This run uses the IHP SG13G2 PDK with a modified .lib file. The gates' delay, capacitance and power values were changed, so the results differ from those of the original IHP SG13G2. The other PDK files (.lef, .gds, wire RC) are unchanged.

--- src/rtl/pipeline_hazard_ctrl.sv ---
// -----------------------------------------------------------------------------
// pipeline_hazard_ctrl
//   Stall/flush sequencer for the 5-stage filter-core pipeline (IF ID EX MEM WB).
//   It drives every pipeline-register enable and flush:
//     - Freezes the whole pipe while a data-memory access is outstanding, and
//       aborts the access after MEM_TIMEOUT waiting cycles.
//     - Squashes wrong-path instructions after a taken branch in EX.
//     - Inserts a one-cycle bubble on a load-use hazard.
//
// Parameters
//   REG_AW       register-index width
//   MEM_TIMEOUT  max cycles in MEMWAIT before abort (1..255)
//   FLUSH_CYC    bubbles injected after a taken branch (1..3)
//
// Ports
//   clk          in   system clock, rising edge
//   rst_n        in   asynchronous active-low reset
//   sel_pc       in   branch taken, resolved in EX
//   ex_is_load   in   EX instruction is a load
//   ex_rd        in   EX destination register
//   id_rs1/2     in   ID source registers
//   id_use_rs1/2 in   ID instruction reads rs1/rs2
//   mem_req      in   MEM stage issues a data-memory access
//   mem_ready    in   data memory completes the access this cycle
//   pc_en, if_id_en, id_ex_en, ex_mem_en    out  register enables
//   if_id_flush, id_ex_flush                out  load NOP into IF/ID, ID/EX
//   mem_err      out  one-cycle pulse after a memory timeout abort
//   stall_cnt    out  saturating count of cycles with pc_en=0
// -----------------------------------------------------------------------------
module pipeline_hazard_ctrl #(
   parameter int REG_AW      = 4,
   parameter int MEM_TIMEOUT = 255,
   parameter int FLUSH_CYC   = 2
) (
   input  logic              clk,
   input  logic              rst_n,
   input  logic              sel_pc,
   input  logic              ex_is_load,
   input  logic [REG_AW-1:0] ex_rd,
   input  logic [REG_AW-1:0] id_rs1,
   input  logic [REG_AW-1:0] id_rs2,
   input  logic              id_use_rs1,
   input  logic              id_use_rs2,
   input  logic              mem_req,
   input  logic              mem_ready,
   output logic              pc_en,
   output logic              if_id_en,
   output logic              id_ex_en,
   output logic              ex_mem_en,
   output logic              if_id_flush,
   output logic              id_ex_flush,
   output logic              mem_err,
   output logic [15:0]       stall_cnt
);

   localparam logic [1:0] ST_RUN     = 2'd0;
   localparam logic [1:0] ST_MEMWAIT = 2'd1;
   localparam logic [1:0] ST_FLUSH   = 2'd2;

   logic [1:0]  state_reg, state_next;
   logic [7:0]  wcnt_reg, wcnt_next;
   logic [1:0]  fcnt_reg, fcnt_next;
   // Set when MEMWAIT was entered from FLUSH: the branch that caused the
   // flush has already been acted on, so it must not be flushed again.
   logic        from_flush_reg, from_flush_next;
   logic        mem_err_reg, mem_err_next;
   logic [15:0] stall_cnt_reg;

   logic pc_en_c, if_id_en_c, id_ex_en_c, ex_mem_en_c;
   logic if_id_flush_c, id_ex_flush_c;

   logic       mem_stall;
   logic [1:0] src_match;
   logic       load_use;

   logic [REG_AW-1:0] id_src [2];
   logic              id_use [2];

   assign id_src[0] = id_rs1;
   assign id_src[1] = id_rs2;
   assign id_use[0] = id_use_rs1;
   assign id_use[1] = id_use_rs2;

   genvar gi;
   generate
      for (gi = 0; gi < 2; gi++) begin : g_src
         assign src_match[gi] = id_use[gi] & (id_src[gi] == ex_rd);
      end
   endgenerate

   assign load_use  = ex_is_load & (|src_match);
   assign mem_stall = mem_req & ~mem_ready;

   always_comb begin
      state_next      = state_reg;
      wcnt_next       = wcnt_reg;
      fcnt_next       = fcnt_reg;
      from_flush_next = from_flush_reg;
      mem_err_next    = 1'b0;
      pc_en_c         = 1'b1;
      if_id_en_c      = 1'b1;
      id_ex_en_c      = 1'b1;
      ex_mem_en_c     = 1'b1;
      if_id_flush_c   = 1'b0;
      id_ex_flush_c   = 1'b0;

      case (state_reg)
         ST_RUN: begin
            if (mem_stall) begin
               // A taken branch stays frozen in EX and is handled on exit.
               pc_en_c         = 1'b0;
               if_id_en_c      = 1'b0;
               id_ex_en_c      = 1'b0;
               ex_mem_en_c     = 1'b0;
               state_next      = ST_MEMWAIT;
               wcnt_next       = 8'd1;
               from_flush_next = 1'b0;
            end else if (sel_pc) begin
               if_id_flush_c = 1'b1;
               id_ex_flush_c = 1'b1;
               if (FLUSH_CYC > 1) begin
                  state_next = ST_FLUSH;
                  fcnt_next  = 2'd1;
               end
            end else if (load_use) begin
               // Hold PC and IF/ID, push a bubble into EX; the load moves on.
               pc_en_c       = 1'b0;
               if_id_en_c    = 1'b0;
               id_ex_flush_c = 1'b1;
            end
         end

         ST_MEMWAIT: begin
            if (mem_ready || (wcnt_reg == 8'(MEM_TIMEOUT))) begin
               // Completion or abort: the pipe advances this cycle, and a
               // branch held in EX during the wait is resolved now.
               mem_err_next = ~mem_ready;
               state_next   = ST_RUN;
               if (sel_pc && !from_flush_reg) begin
                  if_id_flush_c = 1'b1;
                  id_ex_flush_c = 1'b1;
                  if (FLUSH_CYC > 1) begin
                     state_next = ST_FLUSH;
                     fcnt_next  = 2'd1;
                  end
               end
            end else begin
               pc_en_c     = 1'b0;
               if_id_en_c  = 1'b0;
               id_ex_en_c  = 1'b0;
               ex_mem_en_c = 1'b0;
               wcnt_next   = wcnt_reg + 8'd1;
            end
         end

         ST_FLUSH: begin
            if (mem_stall) begin
               pc_en_c         = 1'b0;
               if_id_en_c      = 1'b0;
               id_ex_en_c      = 1'b0;
               ex_mem_en_c     = 1'b0;
               state_next      = ST_MEMWAIT;
               wcnt_next       = 8'd1;
               from_flush_next = 1'b1;
            end else begin
               if_id_flush_c = 1'b1;
               if (fcnt_reg == 2'(FLUSH_CYC - 1)) begin
                  state_next = ST_RUN;
               end else begin
                  fcnt_next = fcnt_reg + 2'd1;
               end
            end
         end

         default: begin
            state_next = ST_RUN;
         end
      endcase
   end

   always_ff @(posedge clk or negedge rst_n) begin
      if (!rst_n) begin
         state_reg      <= ST_RUN;
         wcnt_reg       <= 8'd0;
         fcnt_reg       <= 2'd0;
         from_flush_reg <= 1'b0;
         mem_err_reg    <= 1'b0;
         stall_cnt_reg  <= 16'd0;
      end else begin
         state_reg      <= state_next;
         wcnt_reg       <= wcnt_next;
         fcnt_reg       <= fcnt_next;
         from_flush_reg <= from_flush_next;
         mem_err_reg    <= mem_err_next;
         if (!pc_en_c && (stall_cnt_reg != 16'hFFFF)) begin
            stall_cnt_reg <= stall_cnt_reg + 16'd1;
         end
      end
   end

   // While reset is held the pipe must run freely regardless of inputs.
   assign pc_en       = ~rst_n | pc_en_c;
   assign if_id_en    = ~rst_n | if_id_en_c;
   assign id_ex_en    = ~rst_n | id_ex_en_c;
   assign ex_mem_en   = ~rst_n | ex_mem_en_c;
   assign if_id_flush = rst_n & if_id_flush_c;
   assign id_ex_flush = rst_n & id_ex_flush_c;
   assign mem_err     = mem_err_reg;
   assign stall_cnt   = stall_cnt_reg;

endmodule

--- config.mk ---
export PLATFORM = ihp-sg13g2
export DESIGN_NAME = pipeline_hazard_ctrl
export DESIGN_NICKNAME = d
export VERILOG_FILES = /design/src/rtl/pipeline_hazard_ctrl.sv
export SDC_FILE = /design/constraint.sdc
export NUM_CORES = 1
export LEC_CHECK = 0
export BUFFER_PORTS_ARGS = -buffer_cell sg13g2_buf_2
export CELL_PAD_IN_SITES_DETAIL_PLACEMENT = 1
export CELL_PAD_IN_SITES_GLOBAL_PLACEMENT = 1
export CORE_ASPECT_RATIO = 2
export CORE_MARGIN = 18
export CORE_UTILIZATION = 29
export CTS_CLUSTER_SIZE = 7
export DETAILED_ROUTE_END_ITERATION = 8
export LIB_FILES = /design/modified/sg13g2_stdcell_typ_1p20V_25C.lib
export PLACE_DENSITY = 0.67
export SETUP_SLACK_MARGIN = 0.2
export SLEW_MARGIN = 20
export SYNTH_ARGS = -nofsm -noshare
export SYNTH_HDL_FRONTEND = slang
export SYNTH_SLANG_ARGS = --single-unit
--- constraint.sdc ---
create_clock -name clk -period 1 [get_ports clk]
set_input_delay 0.2 -clock clk [delete_from_list [all_inputs] [get_ports clk]]
set_output_delay 0.2 -clock clk [all_outputs]
set_load 0.01 [all_outputs]
--- ihp-sg13g2_excerpts/config.mk ---
# Some lines of ihp-sg13g2/config.mk
# A value set with ?= is a default, which the design's own settings replace.
export DONT_USE_CELLS += \
sg13g2_lgcp_1 \
sg13g2_sighold \
sg13g2_slgcp_1 \
sg13g2_dfrbp_2
export IO_PLACER_V ?= Metal2
export IO_PLACER_H ?= Metal3
export MIN_ROUTING_LAYER    ?= Metal2
export MAX_ROUTING_LAYER    ?= Metal5
--- ihp-sg13g2_excerpts/tech.lef ---
# Some lines of ihp-sg13g2/lef/sg13g2_tech.lef
LAYER Metal1
  TYPE ROUTING ;
  DIRECTION HORIZONTAL ;
  PITCH 0.42 ;
  WIDTH 0.16 ;
END Metal1
LAYER Metal2
  TYPE ROUTING ;
  DIRECTION VERTICAL ;
  PITCH 0.48 ;
  WIDTH 0.20 ;
END Metal2
LAYER Metal3
  TYPE ROUTING ;
  DIRECTION HORIZONTAL ;
  PITCH 0.42 ;
  WIDTH 0.20 ;
END Metal3
LAYER Metal4
  TYPE ROUTING ;
  DIRECTION VERTICAL ;
  PITCH 0.48 ;
  WIDTH 0.20 ;
END Metal4
LAYER Metal5
  TYPE ROUTING ;
  DIRECTION HORIZONTAL ;
  PITCH 0.42 ;
  WIDTH 0.20 ;
END Metal5
# Some lines of ihp-sg13g2/lef/sg13g2_stdcell.lef
SITE CoreSite
  CLASS CORE ;
  SIZE 0.48 BY 3.78 ;
END CoreSite
--- ihp-sg13g2_excerpts/setRC.tcl ---
# Some lines of ihp-sg13g2/setRC.tcl
# Resistance in kohm and capacitance in pF, per um of wire. Final timing uses extracted values instead.
set_layer_rc -layer Metal2 -resistance 2.53519E-03 -capacitance 1.69121E-04
set_layer_rc -layer Metal3 -resistance 1.54329E-03 -capacitance 1.82832E-04
set_layer_rc -layer Metal4 -resistance 6.31424E-04 -capacitance 1.66454E-04
set_layer_rc -layer Metal5 -resistance 6.84051E-04 -capacitance 8.57431E-05
set_wire_rc -signal -resistance 2.07259E-03 -capacitance 1.73072E-04
set_wire_rc -clock -resistance 2.48603E-03 -capacitance 1.44812E-04
--- ihp-sg13g2_excerpts/modified/cells.lib ---
/* modified .lib: these are not the original PDK's values */
/* An excerpt, not the whole library; the values are the modified ones that the flow read. It holds,
   for a selection of cell families, the type with the most instances after synthesis of the first
   run. It also covers part of the worst setup path after layout of the first run. Some of that
   path's arcs have their delay table, with only the index points near the path's slews and loads.
   Where several tables fit an arc's edges, the slowest sets its delay; tables that set no delay on
   this path are left out. Further tables are examples, with their first few index points only.
   Everything else is left out. */
/* /design/modified/sg13g2_stdcell_typ_1p20V_25C.lib (modified) */
library (sg13g2_stdcell_typ_1p20V_25C) {
  delay_model : table_lookup;
  capacitive_load_unit (1,pf);
  leakage_power_unit : "1pW";
  time_unit : "1ns";
  voltage_unit : "1V";
  input_threshold_pct_fall : 50;
  input_threshold_pct_rise : 50;
  nom_voltage : 1.2;
  output_threshold_pct_fall : 50;
  output_threshold_pct_rise : 50;
  slew_lower_threshold_pct_fall : 20;
  slew_lower_threshold_pct_rise : 20;
  slew_upper_threshold_pct_fall : 80;
  slew_upper_threshold_pct_rise : 80;
  power_lut_template (POWER_7x7ds1) {
    variable_1 : input_transition_time;
    variable_2 : total_output_net_capacitance;
  }
  lu_table_template (TIMING_DELAY_7x7ds1) {
    variable_1 : input_net_transition;
    variable_2 : total_output_net_capacitance;
  }
  power_lut_template (passive_POWER_7x1ds1) {
    variable_1 : input_transition_time;
  }
  cell (sg13g2_a21o_1) {
    area : 12.7008;
    cell_leakage_power : 188.372;
    pin (X) {
      direction : "output";
      function : "((A1*A2)+B1)";
      max_capacitance : 0.3;
    }
    pin (A1) {
      direction : "input";
      capacitance : 0.00301651;
    }
    pin (A2) {
      direction : "input";
      capacitance : 0.00311615;
    }
    pin (B1) {
      direction : "input";
      capacitance : 0.00292111;
    }
  }
  cell (sg13g2_a221oi_1) {
    area : 14.5152;
    pin (Y) {
      direction : "output";
      function : "!((A1*A2)+(B1*B2)+C1)";
      max_capacitance : 0.3;
      timing () {
        related_pin : "A2";
        timing_sense : negative_unate;
        timing_type : combinational;
        when : "(A1 * !B1 * !B2 * !C1)";
        cell_fall (TIMING_DELAY_7x7ds1) {
          index_1 ("0.0186, 0.0966, 0.174");
          index_2 ("0.001, 0.0234");
          values ( \
            "0.0552026, 0.155315", \
            "0.0883934, 0.192661", \
            "0.112074, 0.226075" \
          );
        }
      }
    }
    pin (A1) {
      direction : "input";
      capacitance : 0.00329287;
    }
    pin (A2) {
      direction : "input";
      capacitance : 0.00333274;
    }
    pin (B1) {
      direction : "input";
      capacitance : 0.00324623;
    }
    pin (B2) {
      direction : "input";
      capacitance : 0.00335285;
    }
    pin (C1) {
      direction : "input";
      capacitance : 0.00317005;
    }
  }
  cell (sg13g2_and2_1) {
    area : 9.072;
    cell_leakage_power : 127.977;
    pin (X) {
      direction : "output";
      function : "(A*B)";
      max_capacitance : 0.3;
      timing () {
        related_pin : "A";
        timing_sense : positive_unate;
        timing_type : combinational;
        cell_rise (TIMING_DELAY_7x7ds1) {
          index_1 ("0.0186, 0.0966");
          index_2 ("0.001, 0.0234");
          values ( \
            "0.0636456, 0.129679", \
            "0.0945477, 0.161515" \
          );
        }
      }
    }
    pin (A) {
      direction : "input";
      capacitance : 0.00269511;
    }
    pin (B) {
      direction : "input";
      capacitance : 0.00268829;
    }
  }
  cell (sg13g2_buf_1) {
    area : 7.2576;
    cell_leakage_power : 115.833;
    pin (X) {
      direction : "output";
      function : "A";
      max_capacitance : 0.3;
    }
    pin (A) {
      direction : "input";
      capacitance : 0.00239919;
    }
  }
  cell (sg13g2_buf_16) {
    area : 45.36;
    pin (X) {
      direction : "output";
      function : "A";
      max_capacitance : 4.8;
      timing () {
        related_pin : "A";
        timing_sense : positive_unate;
        timing_type : combinational;
        cell_fall (TIMING_DELAY_7x7ds1) {
          index_1 ("0.0186, 0.0966");
          index_2 ("0.001, 0.3744, 0.624");
          values ( \
            "0.044186, 0.090692, 0.115718", \
            "0.0701099, 0.117522, 0.142486" \
          );
        }
      }
    }
    pin (A) {
      direction : "input";
      capacitance : 0.0180729;
    }
  }
  cell (sg13g2_buf_2) {
    area : 9.072;
    pin (X) {
      direction : "output";
      function : "A";
      max_capacitance : 0.6;
      timing () {
        related_pin : "A";
        timing_sense : positive_unate;
        timing_type : combinational;
        cell_fall (TIMING_DELAY_7x7ds1) {
          index_1 ("0.0186, 0.0966, 0.174");
          index_2 ("0.001, 0.0468");
          values ( \
            "0.0427334, 0.0857976", \
            "0.0681301, 0.112104", \
            "0.0848274, 0.130135" \
          );
        }
      }
    }
    pin (A) {
      direction : "input";
      capacitance : 0.00277642;
    }
  }
  cell (sg13g2_dfrbpq_1) {
    area : 48.9888;
    cell_leakage_power : 673.881;
    pin (Q) {
      direction : "output";
      function : "IQ";
      max_capacitance : 0.3;
      timing () {
        related_pin : "CLK";
        timing_sense : non_unate;
        timing_type : rising_edge;
        cell_rise (TIMING_DELAY_7x7ds1) {
          index_1 ("0.0186, 0.0966");
          index_2 ("0.001, 0.0234, 0.039");
          values ( \
            "0.109418, 0.155089, 0.18541", \
            "0.135718, 0.181791, 0.212194" \
          );
        }
      }
    }
    pin (CLK) {
      direction : "input";
      capacitance : 0.00296356;
      internal_power () {
        rise_power (passive_POWER_7x1ds1) {
          index_1 ("0.0186, 0.0966, 0.174");
          values ( \
            "0.00839557, 0.00810198, 0.00812204" \
          );
        }
      }
    }
    pin (D) {
      direction : "input";
      capacitance : 0.00151899;
    }
    pin (RESET_B) {
      direction : "input";
      capacitance : 0.00544273;
    }
    ff (IQ,IQN) {
      clear : "RESET_B'";
      clocked_on : "CLK";
      next_state : "D";
    }
  }
  cell (sg13g2_inv_1) {
    area : 5.4432;
    cell_leakage_power : 47.8824;
    pin (Y) {
      direction : "output";
      function : "!(A)";
      max_capacitance : 0.3;
      timing () {
        related_pin : "A";
        timing_sense : negative_unate;
        timing_type : combinational;
        cell_rise (TIMING_DELAY_7x7ds1) {
          index_1 ("0.0186, 0.0966");
          index_2 ("0.001, 0.0234, 0.039");
          values ( \
            "0.0178913, 0.0738603, 0.111479", \
            "0.0346551, 0.11082, 0.149938" \
          );
        }
      }
    }
    pin (A) {
      direction : "input";
      capacitance : 0.00266673;
    }
  }
  cell (sg13g2_mux2_1) {
    area : 18.144;
    cell_leakage_power : 182.291;
    pin (X) {
      direction : "output";
      function : "(!S*A0)+(S*A1)";
      max_capacitance : 0.3;
      timing () {
        related_pin : "A0";
        timing_sense : positive_unate;
        timing_type : combinational;
        cell_rise (TIMING_DELAY_7x7ds1) {
          index_1 ("0.0186, 0.0966");
          index_2 ("0.001, 0.0234");
          values ( \
            "0.0513233, 0.0972002", \
            "0.0743939, 0.120487" \
          );
        }
      }
    }
    pin (A0) {
      direction : "input";
      capacitance : 0.00283616;
    }
    pin (A1) {
      direction : "input";
      capacitance : 0.0029423;
    }
    pin (S) {
      direction : "input";
      capacitance : 0.00515132;
    }
  }
  cell (sg13g2_nand2_1) {
    area : 7.2576;
    cell_leakage_power : 92.62;
    pin (Y) {
      direction : "output";
      function : "!(A*B)";
      max_capacitance : 0.3;
      timing () {
        related_pin : "A";
        timing_sense : negative_unate;
        timing_type : combinational;
        cell_rise (TIMING_DELAY_7x7ds1) {
          index_1 ("0.0186, 0.0966, 0.174");
          index_2 ("0.001, 0.0234");
          values ( \
            "0.0156754, 0.0599336", \
            "0.0301569, 0.089364", \
            "0.0373837, 0.112683" \
          );
        }
      }
      internal_power () {
        related_pin : "B";
        rise_power (POWER_7x7ds1) {
          index_1 ("0.0186, 0.0966, 0.174");
          index_2 ("0.001, 0.0234, 0.039");
          values ( \
            "0.00141943, 0.00152679, 0.00150883", \
            "0.00130842, 0.00142773, 0.00143152", \
            "0.00139308, 0.00138286, 0.00140986" \
          );
        }
      }
    }
    pin (A) {
      direction : "input";
      capacitance : 0.00314566;
    }
    pin (B) {
      direction : "input";
      capacitance : 0.00324615;
    }
  }
  cell (sg13g2_nor2_1) {
    area : 7.2576;
    cell_leakage_power : 85.4112;
    pin (Y) {
      direction : "output";
      function : "!(A+B)";
      max_capacitance : 0.3;
    }
    pin (A) {
      direction : "input";
      capacitance : 0.00383126;
    }
    pin (B) {
      direction : "input";
      capacitance : 0.00367802;
    }
  }
  cell (sg13g2_nor3_2) {
    area : 16.3296;
    pin (Y) {
      direction : "output";
      function : "!(A+B+C)";
      max_capacitance : 0.6;
      timing () {
        related_pin : "A";
        timing_sense : negative_unate;
        timing_type : combinational;
        cell_rise (TIMING_DELAY_7x7ds1) {
          index_1 ("0.0186, 0.0966");
          index_2 ("0.001, 0.0468");
          values ( \
            "0.0733114, 0.288239", \
            "0.0996349, 0.316965" \
          );
        }
      }
    }
    pin (A) {
      direction : "input";
      capacitance : 0.00725721;
    }
    pin (B) {
      direction : "input";
      capacitance : 0.00724727;
    }
    pin (C) {
      direction : "input";
      capacitance : 0.00702053;
    }
  }
  cell (sg13g2_o21ai_1) {
    area : 9.072;
    cell_leakage_power : 115.242;
    pin (Y) {
      direction : "output";
      function : "!((A1+A2)*B1)";
      max_capacitance : 0.3;
      timing () {
        related_pin : "A1";
        timing_sense : negative_unate;
        timing_type : combinational;
        cell_rise (TIMING_DELAY_7x7ds1) {
          index_1 ("0.0186, 0.0966");
          index_2 ("0.001, 0.0234");
          values ( \
            "0.0554784, 0.18561", \
            "0.0791391, 0.212507" \
          );
        }
      }
    }
    pin (A1) {
      direction : "input";
      capacitance : 0.00451788;
    }
    pin (A2) {
      direction : "input";
      capacitance : 0.0044764;
    }
    pin (B1) {
      direction : "input";
      capacitance : 0.0043009;
    }
  }
  cell (sg13g2_or3_1) {
    area : 12.7008;
    pin (X) {
      direction : "output";
      function : "(A+B+C)";
      max_capacitance : 0.3;
      timing () {
        related_pin : "C";
        timing_sense : positive_unate;
        timing_type : combinational;
        cell_fall (TIMING_DELAY_7x7ds1) {
          index_1 ("0.0186, 0.0966, 0.174");
          index_2 ("0.001, 0.0234, 0.039");
          values ( \
            "0.114893, 0.191107, 0.230283", \
            "0.144131, 0.22101, 0.259877", \
            "0.167652, 0.245864, 0.285212" \
          );
        }
      }
    }
    pin (A) {
      direction : "input";
      capacitance : 0.00243858;
    }
    pin (B) {
      direction : "input";
      capacitance : 0.00237597;
    }
    pin (C) {
      direction : "input";
      capacitance : 0.0022589;
    }
  }
  cell (sg13g2_or4_1) {
    area : 14.5152;
    cell_leakage_power : 141.484;
    pin (X) {
      direction : "output";
      function : "(A+B+C+D)";
      max_capacitance : 0.3;
    }
    pin (A) {
      direction : "input";
      capacitance : 0.00243258;
    }
    pin (B) {
      direction : "input";
      capacitance : 0.00234732;
    }
    pin (C) {
      direction : "input";
      capacitance : 0.00231653;
    }
    pin (D) {
      direction : "input";
      capacitance : 0.00223935;
    }
  }
  cell (sg13g2_xor2_1) {
    area : 14.5152;
    cell_leakage_power : 133.068;
    pin (X) {
      direction : "output";
      function : "(A^B)";
      max_capacitance : 0.3;
      timing () {
        related_pin : "A";
        timing_sense : positive_unate;
        timing_type : combinational;
        when : "!B";
        cell_fall (TIMING_DELAY_7x7ds1) {
          index_1 ("0.0186, 0.0966");
          index_2 ("0.001, 0.0234, 0.039");
          values ( \
            "0.0902866, 0.153666, 0.190142", \
            "0.120079, 0.184503, 0.221161" \
          );
        }
      }
      internal_power () {
        related_pin : "B";
        rise_power (POWER_7x7ds1) {
          index_1 ("0.0186, 0.0966, 0.174");
          index_2 ("0.001, 0.0234");
          values ( \
            "0.00437871, 0.00412071", \
            "0.0039493, 0.00391509", \
            "0.00385339, 0.00386644" \
          );
        }
      }
    }
    pin (A) {
      direction : "input";
      capacitance : 0.00769866;
    }
    pin (B) {
      direction : "input";
      capacitance : 0.00688172;
    }
  }
}
Results with the modified .lib:
Word-level counts from Yosys, hierarchy flattened
Cells that the tools add are included.
{"block": "totals", "output_inout_bits": 23, "input_bits": 20, "reg_bits": 30, "elab_cells": 91}
{"block": "op_classes", "addsub": 3, "reduce_logical": 15, "eq_ne": 19, "bitwise": 10, "muxes": 38}
{"cell": "$mux 2", "n": 12}
{"cell": "$ne 2x2->1 const B", "n": 9}
{"cell": "$add 16x1->16 const B", "n": 1}
{"cell": "$mux 1", "n": 16}
{"cell": "$mux 8", "n": 2}
{"cell": "$ne 16x16->1 const B", "n": 1}
{"cell": "$pmux 8 s2", "n": 1}
{"cell": "$pmux 2 s3", "n": 2}
{"cell": "$reduce_and 3->1", "n": 3}
{"cell": "$add 8x1->8 const B", "n": 1}
{"cell": "$eq 4x4->1", "n": 2}
{"cell": "$eq 8x8->1 const B", "n": 1}
{"cell": "$reduce_and 7->1", "n": 1}
{"cell": "$and 1x1->1", "n": 6}
{"cell": "$ne 3x3->1 const B", "n": 2}
{"cell": "$pmux 1 s2", "n": 3}
{"cell": "$pmux 1 s3", "n": 2}
{"cell": "$eq 2x1->1 const B", "n": 2}
{"cell": "$reduce_bool 2->1", "n": 2}
{"cell": "$reduce_or 2->1", "n": 2}
{"cell": "$reduce_bool 3->1", "n": 1}
{"cell": "$add 2x1->2 const B", "n": 1}
{"cell": "$eq 2x2->1 const B", "n": 1}
{"cell": "$logic_and 1x1->1", "n": 2}
{"cell": "other kinds (6)", "n": 9}

Longest topological paths before layout
Gate-level depths: netlist of the first run.
{"block": "logic_depth", "depth_word": 10, "ltp_mapped": 9, "ltp_nobuf": 5}

Worst setup path before layout of the first run
No wires, ideal clock.
{"block": "synth_timing", "path_type": "in2out", "from": "input id_rs2[3]", "to": "output pc_en", "n_path_buf": 3, "arrival_ps": 925, "stages": 7, "setup_slack_ps": -125, "required_ps": 800, "cell_sequence": "xor2_1 > nor3_1 > a221oi_1 > buf_2 > buf_4 > or3_1 > buf_1"}
{"block": "synth_via", "elab_chain_len": 9}
{"item": "from (decl)", "line": "41", "text": "input logic [REG_AW-1:0] id_rs2,"}
{"item": "$eq 4x4->1", "line": "87", "text": "assign src_match[gi] = id_use[gi] & (id_src[gi] == ex_rd);"}
{"item": "$and 1x1->1", "line": "87"}
{"item": "$reduce_or 2->1", "line": "91", "text": "assign load_use = ex_is_load & (|src_match);"}
{"item": "$and 1x1->1", "line": "91"}
{"item": "$mux 1 (3 in a row)"}
{"item": "$pmux 1 s3"}
{"item": "$or 1x1->1"}
{"item": "to (decl)", "line": "46", "text": "output logic pc_en,"}
No other way between the ends.

Worst setup path after layout of the first run
{"block": "layout_timing", "from": "input ex_rd[3]", "to": "output if_id_en"}
{"block": "layout_via", "elab_chain_len": 9, "word_cells_on_any_way": 11, "classes_between": "eq/ne: 2; mux: 4; bitwise: 4; reduce/logical: 1"}
{"item": "from (decl)", "line": "39", "text": "input logic [REG_AW-1:0] ex_rd,"}
{"item": "$eq 4x4->1", "line": "87"}
{"item": "$and 1x1->1", "line": "87"}
{"item": "$reduce_or 2->1 *", "line": "91"}
{"item": "$and 1x1->1 *", "line": "91"}
{"item": "$mux 1 *", "line": "125", "text": "end else if (load_use) begin"}
{"item": "$mux 1 *", "line": "118", "text": "end else if (sel_pc) begin"}
{"item": "$mux 1 *", "line": "109", "text": "if (mem_stall) begin"}
{"item": "$pmux 1 s3 *", "line": "107", "text": "case (state_reg)"}
{"item": "$or 1x1->1 *", "line": "203", "text": "assign if_id_en = ~rst_n | if_id_en_c;"}
{"item": "to (decl)", "line": "47", "text": "output logic if_id_en,"}
Every way passes the cells marked *; elsewhere a longest branch is shown, timed or not.

The excerpt's cells in the synthesized netlist of the first run
{"lib_cell": "dfrbpq_1", "n": 30, "area_um2": 1469.7}
{"lib_cell": "nand2_1", "n": 15, "area_um2": 108.9}
{"lib_cell": "and2_1", "n": 12, "area_um2": 108.9}
{"lib_cell": "nor2_1", "n": 12, "area_um2": 87.1}
{"lib_cell": "xor2_1", "n": 11, "area_um2": 159.7}
{"lib_cell": "o21ai_1", "n": 11, "area_um2": 99.8}
{"lib_cell": "inv_1", "n": 11, "area_um2": 59.9}
{"lib_cell": "a21o_1", "n": 8, "area_um2": 101.6}
{"lib_cell": "buf_1", "n": 5, "area_um2": 36.3}
{"lib_cell": "mux2_1", "n": 4, "area_um2": 72.6}
{"lib_cell": "a221oi_1", "n": 2, "area_um2": 29.0}
{"lib_cell": "buf_2", "n": 2, "area_um2": 18.1}
{"lib_cell": "or4_1", "n": 1, "area_um2": 14.5}
{"lib_cell": "or3_1", "n": 1, "area_um2": 12.7}
{"lib_cell": "types not in the excerpt (15)", "n": 71, "area_um2": 789.2}
{"lib_cell": "total", "n": 196, "area_um2": 3167.9}

Slew, load and delay along the final worst setup path of the first run
With extracted wires. A load is pins plus wire; the timer also models wire resistance, so a delay can differ from the table's value at that load.
{"block": "layout_path_start", "path_type": "in2out", "port_arrival_ns": 0.2000}
{"lib_cell": "buf_16", "arc": "A -> X", "edges": "fall -> fall", "wire_delay_in_ns": 0.0002, "input_slew_ns": 0.0003, "fanout": 2, "load_pF": 0.0170, "cell_delay_ns": 0.0401, "t_out_ns": 0.2403}
{"lib_cell": "xor2_1", "arc": "A -> X", "edges": "fall -> fall", "wire_delay_in_ns": 0.0001, "input_slew_ns": 0.0130, "fanout": 1, "load_pF": 0.0088, "cell_delay_ns": 0.1103, "t_out_ns": 0.3506}
{"lib_cell": "nor3_2", "arc": "A -> Y", "edges": "fall -> rise", "wire_delay_in_ns": 0.0001, "input_slew_ns": 0.0704, "fanout": 2, "load_pF": 0.0081, "cell_delay_ns": 0.1244, "t_out_ns": 0.4751}
{"lib_cell": "a221oi_1", "arc": "A2 -> Y", "edges": "rise -> fall", "wire_delay_in_ns": 0.0001, "input_slew_ns": 0.0960, "fanout": 1, "load_pF": 0.0036, "cell_delay_ns": 0.1004, "t_out_ns": 0.5756}
{"lib_cell": "buf_2", "arc": "A -> X", "edges": "fall -> fall", "wire_delay_in_ns": 0.0000, "input_slew_ns": 0.0801, "fanout": 2, "load_pF": 0.0150, "cell_delay_ns": 0.0761, "t_out_ns": 0.6517}
{"lib_cell": "or3_1", "arc": "C -> X", "edges": "fall -> fall", "wire_delay_in_ns": 0.0001, "input_slew_ns": 0.0255, "fanout": 2, "load_pF": 0.0106, "cell_delay_ns": 0.1502, "t_out_ns": 0.8019}
{"lib_cell": "buf_2", "arc": "A -> X", "edges": "fall -> fall", "wire_delay_in_ns": 0.0002, "input_slew_ns": 0.0569, "fanout": 1, "load_pF": 0.0130, "cell_delay_ns": 0.0665, "t_out_ns": 0.8686}
{"block": "layout_capture", "arrival_ns": 0.8688, "required_ns": 0.8000, "setup_slack_ns": -0.0688}

Results with the modified .lib:
==> impl_metrics.yaml, run 1 <==
run_status:
  status: "complete, but fails checks"
  violations: "setup timing"
routing:
  routed_wl_um: 8300
  remaining_drc_errors: 0
  drt_iter0_markers: 73
  routed_via_density: 5.58
  firstDrtPassIters: 4
  vias: 1824
  wl_per_cell_um: 25.4
  ant_nets: 0
critical_path:
  worstSetupStartpointType: "input pin"
  crit_top_cell: "buf_2"
  crit_chain: "buf_16 > xor2_1 > nor3_2 > a221oi_1 > buf_2 > or3_1 > buf_2"
  cp.arrival_ns: 0.87
  path_class: "input pin to output port"
  cp_slowest_cell: "or3_1"
  crit_required_ns: 0.80
  slowest_delay_ns: 0.15
  end_kind: "output port"
  cp_max_fo: 2
timing:
  whs_ns: 0.204
  fin_ws_ns: -0.0688
  hold_viol: 0
  slew_violations: 0
  finalSetupViolCount: 18
  period_minus_slack_ns: 1.07
  rsz0062_at_grt: "yes"
  fmax_ghz: 0.936
  drv_fanout: 0
  tightest_slew_ns: 0.171
  relSlewSlack_pct: 93.2
  skew_ns: 0.00229
  fin_crit_sh_pct: 107
clock_network:
  clockBufferDepth: 2
  cts_tree: "built"
  cts_buffers: 9
  cts.clk_slew.worst_paths_ns: 0.02
  cts_root_buf: "buf_8"
  htreeDepth: 3
  hold_buffers: 0
  cts.sinks: 30
  clk_latency_ns: 0.12
yosys:
  netlist.area_leader.share_pct: 46.4
  synth_top_cells_by_count: "dfrbpq_1 (30), nand2_1 (15), and2_1 (12), nor2_1 (12)"
  synthesis.area_um2: 3170
  yosysMostFrequentCell: "dfrbpq_1"
  ys_seq_elements: 30
  ys_warn_count: 1
  synth_top_cell_by_area: "dfrbpq_1"
  synth.avg_cell_area_um2: 16.2
  synth.distinct_cells: 29
  synth_cells: 196
  synth_nets: 216
  ys.flop_type: "dfrbpq_1"
  synth_area_leaders: "dfrbpq_1 (46%), xor2_1 (5.0%), xnor2_1 (4.6%)"
  ys_seq_area_share_pct: 46.4
floorplanning:
  num_rows: 38
  num_tap_cells: 0
  die_h_um: 184
  top_level_ports: 43
  initial_core_util_pct: 30.0
  die_w_um: 110
  core_um2: 10500
  fp.dieArea_um2: 20200
cells_and_area:
  nets: 342
  design_area_um2: 4800
  fillerInstances: 756
  ff_latch_area_um2: 1490
  drive_gt1_share_pct: 35.8
  n_antenna_cell: 0
  largest_reg_flops: 16
  syn_to_final_growth_pct: 51.6
  multi_input_area_um2: 1740
  instances_no_fill: 327
grt:
  overflow: 0
  track_usage_pct: 5.73
  grt_pass1_wl_um: 12300
  grt_pass1_vias: 1851
  grt_max_degree: 9
  antenna_found_initial: 0
pwr:
  power_density_nw_per_um2: 731
  p_total_mw: 3.51
  max-vdd-ir-drop_mv: 5.85
  power.leakage_nw: 259
placed_design:
  dp_hpwl_um: 6110
  dp_cells: 279
  placed_area_um2: 3950
  globalplace.congestion: 0.483
  dpl_worst_slack_ns: -0.184
  port_buffers: 42
job:
  maxCapViolCount: 0
worst_hold_path:
  hold_path.class: "flop to flop"
==> power by group <==
part           total (mW)  internal, mW  switching (mW)
clock network       0.994         0.590           0.403
registers            1.59          1.47           0.119
logic               0.929         0.423           0.506
==> worst paths after layout <==
kind	startpoint	end	depth (start not counted)	slack (ns)
worst max-delay path	ex_rd[3]	if_id_en	7	-0.07
min in group asynchronous	rst_n	wcnt_reg[2]	2	0.36
worst min-delay path	fcnt_reg[1]	fcnt_reg[1]	2	0.20
max in group asynchronous	rst_n	state_reg[1]	3	0.43
worst max register to register	stall_cnt[3]	stall_cnt[14]	7	-0.01
worst min register to register	fcnt_reg[1]	fcnt_reg[1]	2	0.20
==> cell usage in the layout (no fill, tap or decap), types with 4 or more instances in the layout <==
cell type  instances
buf_1             61
buf_2             58
dfrbpq_1          21
buf_8             15
inv_1             11
nand2_1           11
o21ai_1           11
xor2_1            11
and2_1            10
xnor2_1           10
nand3b_1           9
nor2_1             9
dfrbpq_2           9
nand4_1            8
a21o_1             8
a21oi_2            6
nand2b_1           6
nor4_2             6
nor3_2             5
nand2_2            4
nor3_1             4
nor2_2             4
mux2_1             4
buf_16             4
==> metrics by stage <==
stage | utilization [%] | setup TNS [ns]
finish | 45.5 | -0.557
global route | 45.5 | -1.83
CTS | 42.6 | -0.682
detailed placement | 37.4 | -1.92
global placement | 37.4 | -1.56
floorplan | - | -0.221
==> kinds of logic (layout without fill, tap and decap cells) <==
group | Yosys count | after routing | synth area share [%]
xor gates and xnor gates | 21 | 21 | 9.62
and+or+nand+nor | 91 | 91 | 27.3
buffers and inverters | 19 | 150 | 4.07
muxes | 4 | 4 | 2.29
AOI/OAI and AO/OA | 31 | 31 | 10.4
DFF | 30 | 30 | 46.4
==> cell type report <==
| cell class | instances | area share, % |
|---|---|---|
| Multi-Input combinational cell | 147 | 36.2 |
| Sequential cell | 30 | 30.9 |
| Timing Repair Buffer | 123 | 26.1 |
| Clock buffer | 16 | 5.55 |
| Inverter | 11 | 1.25 |
==> worst max-delay path, delay by kind of cell <==
kind | cells | cell delay, ns
buf+inv | 3 | 0.19
simple gates | 2 | 0.27
compound gates | 1 | 0.10
xor+xnor | 1 | 0.11
==> per-layer routing <==
layer / up-vias / GRT usage [%] / wire length (µm)
Metal2: 812 / 18.0 / 5500
Metal4: 0 / 0.120 / 291
Metal5: - / 0 / 0
Metal3: 50 / 6.47 / 2500
Metal1: 962 / - / -
==> timing repair <==
item	4_1_cts	5_1_grt
setup endpoints to repair	34	34
pin swaps	25	23
hold endpoints to repair	0	0
resized for setup	30	22
gates cloned	0	0
setup buffers	14	18
Note: power is estimated with default switching activity, not from simulation.
==> run 2: changes to the inputs <==
--- a/config.mk
+++ b/config.mk
@@ -20,3 +20,4 @@
 export SYNTH_ARGS = -nofsm -noshare
 export SYNTH_HDL_FRONTEND = slang
 export SYNTH_SLANG_ARGS = --single-unit
+export TNS_END_PERCENT = 50
Results with the modified .lib:
==> run 2 against run 1 <==
The flow still finishes with violations (setup timing); critical path depth did not move; setup slack got worse by 0.032 ns; first-iteration DRC count grew 26%; sequential cell count did not move; sequential power about the same; clock skew about the same; cell count decreased by 0.92%; non-clock buffer count decreased by 3; core utilization unchanged; register-to-register slack lost 0.05 ns; design area stayed put; fmax shrank 2.9%.
==> impl_metrics.yaml, run 2 (synthesized netlist as in run 1, its figures left out) <==
routing:
  vias: 1742
  wl_per_cell_um: 25.4
  drt_iter0_markers: 92
  routed_wl_um: 8230
  firstDrtPassIters: 4
  ant_nets: 0
  remaining_drc_errors: 0
  routed_via_density: 5.38
timing:
  setup-tns-final_ns: -1.15
  drv_fanout: 0
  period_minus_slack_ns: 1.10
  slew_violations: 0
  fin_crit_sh_pct: 110
  rsz0062_at_grt: "yes"
  fin_ws_ns: -0.100
  hold_viol: 0
  skew_ns: 0.00227
  fmax_ghz: 0.909
  whs_ns: 0.212
  tightest_slew_ns: 0.192
  finalSetupViolCount: 21
  relSlewSlack_pct: 92.3
critical_path:
  cp_max_fo: 2
  crit_required_ns: 0.80
  worstSetupStartpointType: "input pin"
  crit_top_cell: "buf_2"
  path_buf_inv: 3
  reg2reg_depth: 10
  r2r-start: "state_reg[1]"
  r2r_end: "stall_cnt[11]"
  cp_slowest_cell: "or3_1"
  end_kind: "output port"
  path_class: "input pin to output port"
  crit_family: "simple AND/OR/NAND/NOR gates"
  slowest_delay_ns: 0.17
  crit_chain: "buf_2 > xor2_1 > nor3_2 > a221oi_1 > buf_2 > or3_1 > buf_2"
  r2r_slack_ns: -0.06
  cp.arrival_ns: 0.90
clock_network:
  cts_buffers: 9
  cts.clk_slew.worst_paths_ns: 0.02
  htreeDepth: 3
  clockBufferDepth: 2
  cts_tree: "built"
  cts_root_buf: "buf_8"
  cts.sinks: 30
  clk_latency_ns: 0.11
placed_design:
  dp_hpwl_um: 6160
  globalplace.congestion: 0.507
  dpl_worst_slack_ns: -0.177
  port_buffers: 42
floorplanning:
  num_rows: 38
  die_w_um: 110
  core_um2: 10500
  num_tap_cells: 0
  fp.dieArea_um2: 20200
  initial_core_util_pct: 30.0
  top_level_ports: 43
  die_h_um: 184
cells_and_area:
  largest_reg_flops: 16
  final_cell_mix: "buf_1 (62), buf_2 (50), dfrbpq_1 (20)"
  final_util_pct: 45.5
  final_common_cell: "buf_1"
  syn_to_final_growth_pct: 51.6
  nets: 339
  drive_gt1_share_pct: 34.9
  n_antenna_cell: 0
worst_hold_path:
  hold_path.class: "flop to flop"
  min_delay_path_depth: 2
  min-delay-start: "fcnt_reg[1]"
  whs_endpoint: "fcnt_reg[1]"
run_status:
  status: "complete, but fails checks"
  violations: "setup timing"
pwr:
  power.leakage_nw: 261
  p_total_mw: 3.48
  power_density_nw_per_um2: 724
  max-vdd-ir-drop_mv: 12.7
grt:
  antenna_found_initial: 0
  grt_pass1_wl_um: 12600
  track_usage_pct: 5.88
  grt_pass1_vias: 1812
  overflow: 0
  grt_max_degree: 9
job:
  maxCapViolCount: 0
run 2: worst reg2reg max path: stages, from the launching register on:
cell and delay [ns]:
dfrbpq_2 0.14, nand3b_1 0.09, nor2_1 0.11, a221oi_1 0.10, buf_2 0.07, buf_2 0.05, buf_8 0.05, buf_8 0.05
nor4_2 0.13, buf_2 0.08, xor2_1 0.09
run 2: through the flow:
| stage | cell area, µm² | instances |
|---|---|---|
| 2_1_floorplan | 3240 | 196 |
| 4_1_cts | 4620 | 317 |
| 3_5_place_dp | 3950 | 284 |
| 3_3_place_gp | 3950 | 284 |
| 5_1_grt | 4800 | 324 |
| 6_report | 4800 | 324 |
run 2: timing repair:
| item | CTS | global route |
|---|---|---|
| hold buffers | 0 | 0 |
| setup buffers | 17 | 7 |
| cloned | 0 | 0 |
| gates resized for setup | 40 | 17 |
| pin swaps | 28 | 17 |
| setup endpoints to repair | 34 | 35 |
run 2: how the worst max path moves through the flow:
stage	from	endpoint	slack, ns	cells after the start
global placement	ex_rd[1]	stall_cnt[11]	-0.14	9
floorplan	id_rs2[3]	pc_en	-0.09	7
finish	id_rs1[3]	pc_en	-0.10	7
global route	ex_rd[3]	if_id_en	-0.17	7
CTS	id_rs1[2]	if_id_en	-0.10	7
detailed placement	ex_rd[1]	stall_cnt[12]	-0.18	9
run 2: report_power, final:
group	internal, mW	total [mW]	switching [mW]
clock network	0.590	0.984	0.394
registers	1.47	1.59	0.114
logic	0.403	0.909	0.506
run 2: routing by layer:
layer	up-vias	GRT usage [%]	wire length (µm)
Metal5	-	0	0
Metal1	954	-	-
Metal3	33	6.44	2550
Metal2	755	18.6	5360
Metal4	0	0.265	319
run 2: area by class of cell:
type	count	area [µm²]
fill	757	5750
multi-input combinational	147	1740
sequential	30	1490
clock buffer	16	267
timing repair buffer	120	1250
inverter	11	59.9
==> run 3: changes to the inputs <==
--- a/config.mk
+++ b/config.mk
@@ -14,6 +14,7 @@
 export CTS_CLUSTER_SIZE = 7
 export DETAILED_ROUTE_END_ITERATION = 8
 export LIB_FILES = /design/modified/sg13g2_stdcell_typ_1p20V_25C.lib
+export MAX_ROUTING_LAYER = Metal4
 export PLACE_DENSITY = 0.67
 export SETUP_SLACK_MARGIN = 0.2
 export SLEW_MARGIN = 20
Results with the modified .lib:
==> run 3 against run 2 <==
The flow still finishes with violations (setup timing); total power up 0.31%; hold slack worse by 0.0013 ns; combinational power about the same; routed wire length rose by 0.91%; clock power increased by 0.7%; setup slack worse by 0.0069 ns; critical path type is now input pin to flop.
==> impl_metrics.yaml, run 3 (synthesized netlist as in run 1, its figures left out) <==
timing:
  fin_ws_ns: -0.107
  period_minus_slack_ns: 1.11
  finalSetupViolCount: 21
  slew_violations: 0
  fmax_ghz: 0.903
  tightest_slew_ns: 0.198
  skew_ns: 0.00255
  whs_ns: 0.211
  setup-tns-final_ns: -1.24
  fin_crit_sh_pct: 111
  relSlewSlack_pct: 92.1
  hold_viol: 0
  rsz0062_at_grt: "yes"
  drv_fanout: 0
clock_network:
  clockBufferDepth: 2
  cts.sinks: 30
  clk_latency_ns: 0.11
  cts_root_buf: "buf_8"
  cts_buffers: 9
  hold_buffers: 0
  cts_tree: "built"
  cts.clk_slew.worst_paths_ns: 0.02
  htreeDepth: 3
grt:
  grt_max_degree: 9
  grt_pass1_wl_um: 12600
  antenna_found_initial: 0
  track_usage_pct: 8.20
  overflow: 0
  grt_pass1_vias: 1830
run_status:
  violations: "setup timing"
  status: "complete, but fails checks"
floorplanning:
  fp.dieArea_um2: 20200
  core_um2: 10500
  initial_core_util_pct: 30.0
  top_level_ports: 43
  die_h_um: 184
  die_w_um: 110
  num_tap_cells: 0
  num_rows: 38
placed_design:
  dp_hpwl_um: 6160
  placed_area_um2: 3950
  dpl_worst_slack_ns: -0.177
  port_buffers: 42
  globalplace.congestion: 0.628
critical_path:
  r2r-start: "state_reg[1]"
  r2r_end: "stall_cnt[9]"
  crit_required_ns: 1.02
  end_kind: "flop"
  cp_max_fo: 8
  worstSetupStartpointType: "input pin"
  crit_start: "ex_rd[3]"
  r2r_slack_ns: -0.07
  reg2reg_depth: 10
  path_class: "input pin to flop"
  cp.arrival_ns: 1.13
  cp-endpoint: "stall_cnt[9]"
cells_and_area:
  design_area_um2: 4760
  final_cell_mix: "buf_1 (59), buf_2 (48), dfrbpq_1 (20)"
  fillerInstances: 759
  ff_latch_area_um2: 1490
  drive_gt1_share_pct: 34.8
  syn_to_final_growth_pct: 50.3
  multi_input_area_um2: 1740
  largest_reg_flops: 16
  n_antenna_cell: 0
  final_common_cell: "buf_1"
  nets: 334
pwr:
  p_total_mw: 3.49
  power.leakage_nw: 262
  max-vdd-ir-drop_mv: 5.49
  power_density_nw_per_um2: 733
routing:
  remaining_drc_errors: 0
  drt_iter0_markers: 80
  ant_nets: 0
  routed_wl_um: 8300
  firstDrtPassIters: 4
  routed_via_density: 5.55
  vias: 1770
  wl_per_cell_um: 26.0
job:
  maxCapViolCount: 0
worst_hold_path:
  hold_path.class: "flop to flop"
[run 3: changes by cell type in the layout (fill, tap and decap cells not counted), sizes merged]
cell / delta
buf: -5
[run 3: metal layers]
layer | wire length, µm | track usage (%) | part of all wire [%] | vias to the layer above
Metal1 | - | - | - | 946
Metal5 | 0 | - | 0 | -
Metal3 | 2620 | 6.54 | 32 | 25
Metal2 | 5500 | 18.4 | 66 | 799
Metal4 | 176 | 0.265 | 2.1 | 0
[run 3: worst min-delay path by stage]
stage                start           to  cells past startpoint
2_1_floorplan  fcnt_reg[1]  fcnt_reg[1]                      2
5_1_grt        fcnt_reg[1]  fcnt_reg[1]                      2
3_5_place_dp   fcnt_reg[1]  fcnt_reg[1]                      2
4_1_cts        fcnt_reg[1]  fcnt_reg[1]                      2
3_3_place_gp   fcnt_reg[1]  fcnt_reg[1]                      2
6_report       fcnt_reg[1]  fcnt_reg[1]                      2
[run 3: where the power goes]
group	switching, mW	total (mW)	internal [mW]
logic	0.509	0.910	0.401
registers	0.118	1.59	1.47
clock network	0.401	0.991	0.590
[run 3: final cells by class]
cell class / count / share of cell area [%]
multi-input cells: 147 / 36.5
flip-flops and latches: 30 / 31.2
repair buffers: 115 / 25.4
clock buffers: 16 / 5.60
inverters: 11 / 1.26
[run 3: repair_timing]
item | 4_1_cts | 5_1_grt
cloned | 0 | 0
resized for setup | 40 | 15
setup endpoints to repair | 34 | 35
setup buffers | 17 | 2
pin swaps | 28 | 15
[run 3: through the flow]
stage / instances / utilization (%)
after floorplan: 196 / -
after global placement: 284 / 37.4
after detailed placement: 284 / 37.4
after CTS: 317 / 43.8
after global routing: 319 / 45.1
final: 319 / 45.1
[run 3: critical path: stages]
cell and delay [ns]:
buf_16 0.04, xor2_1 0.12, nor3_2 0.13, a221oi_1 0.10, buf_2 0.07, buf_2 0.05
buf_8 0.05, buf_8 0.05, buf_16 0.05, nor3_2 0.13, xnor2_1 0.12
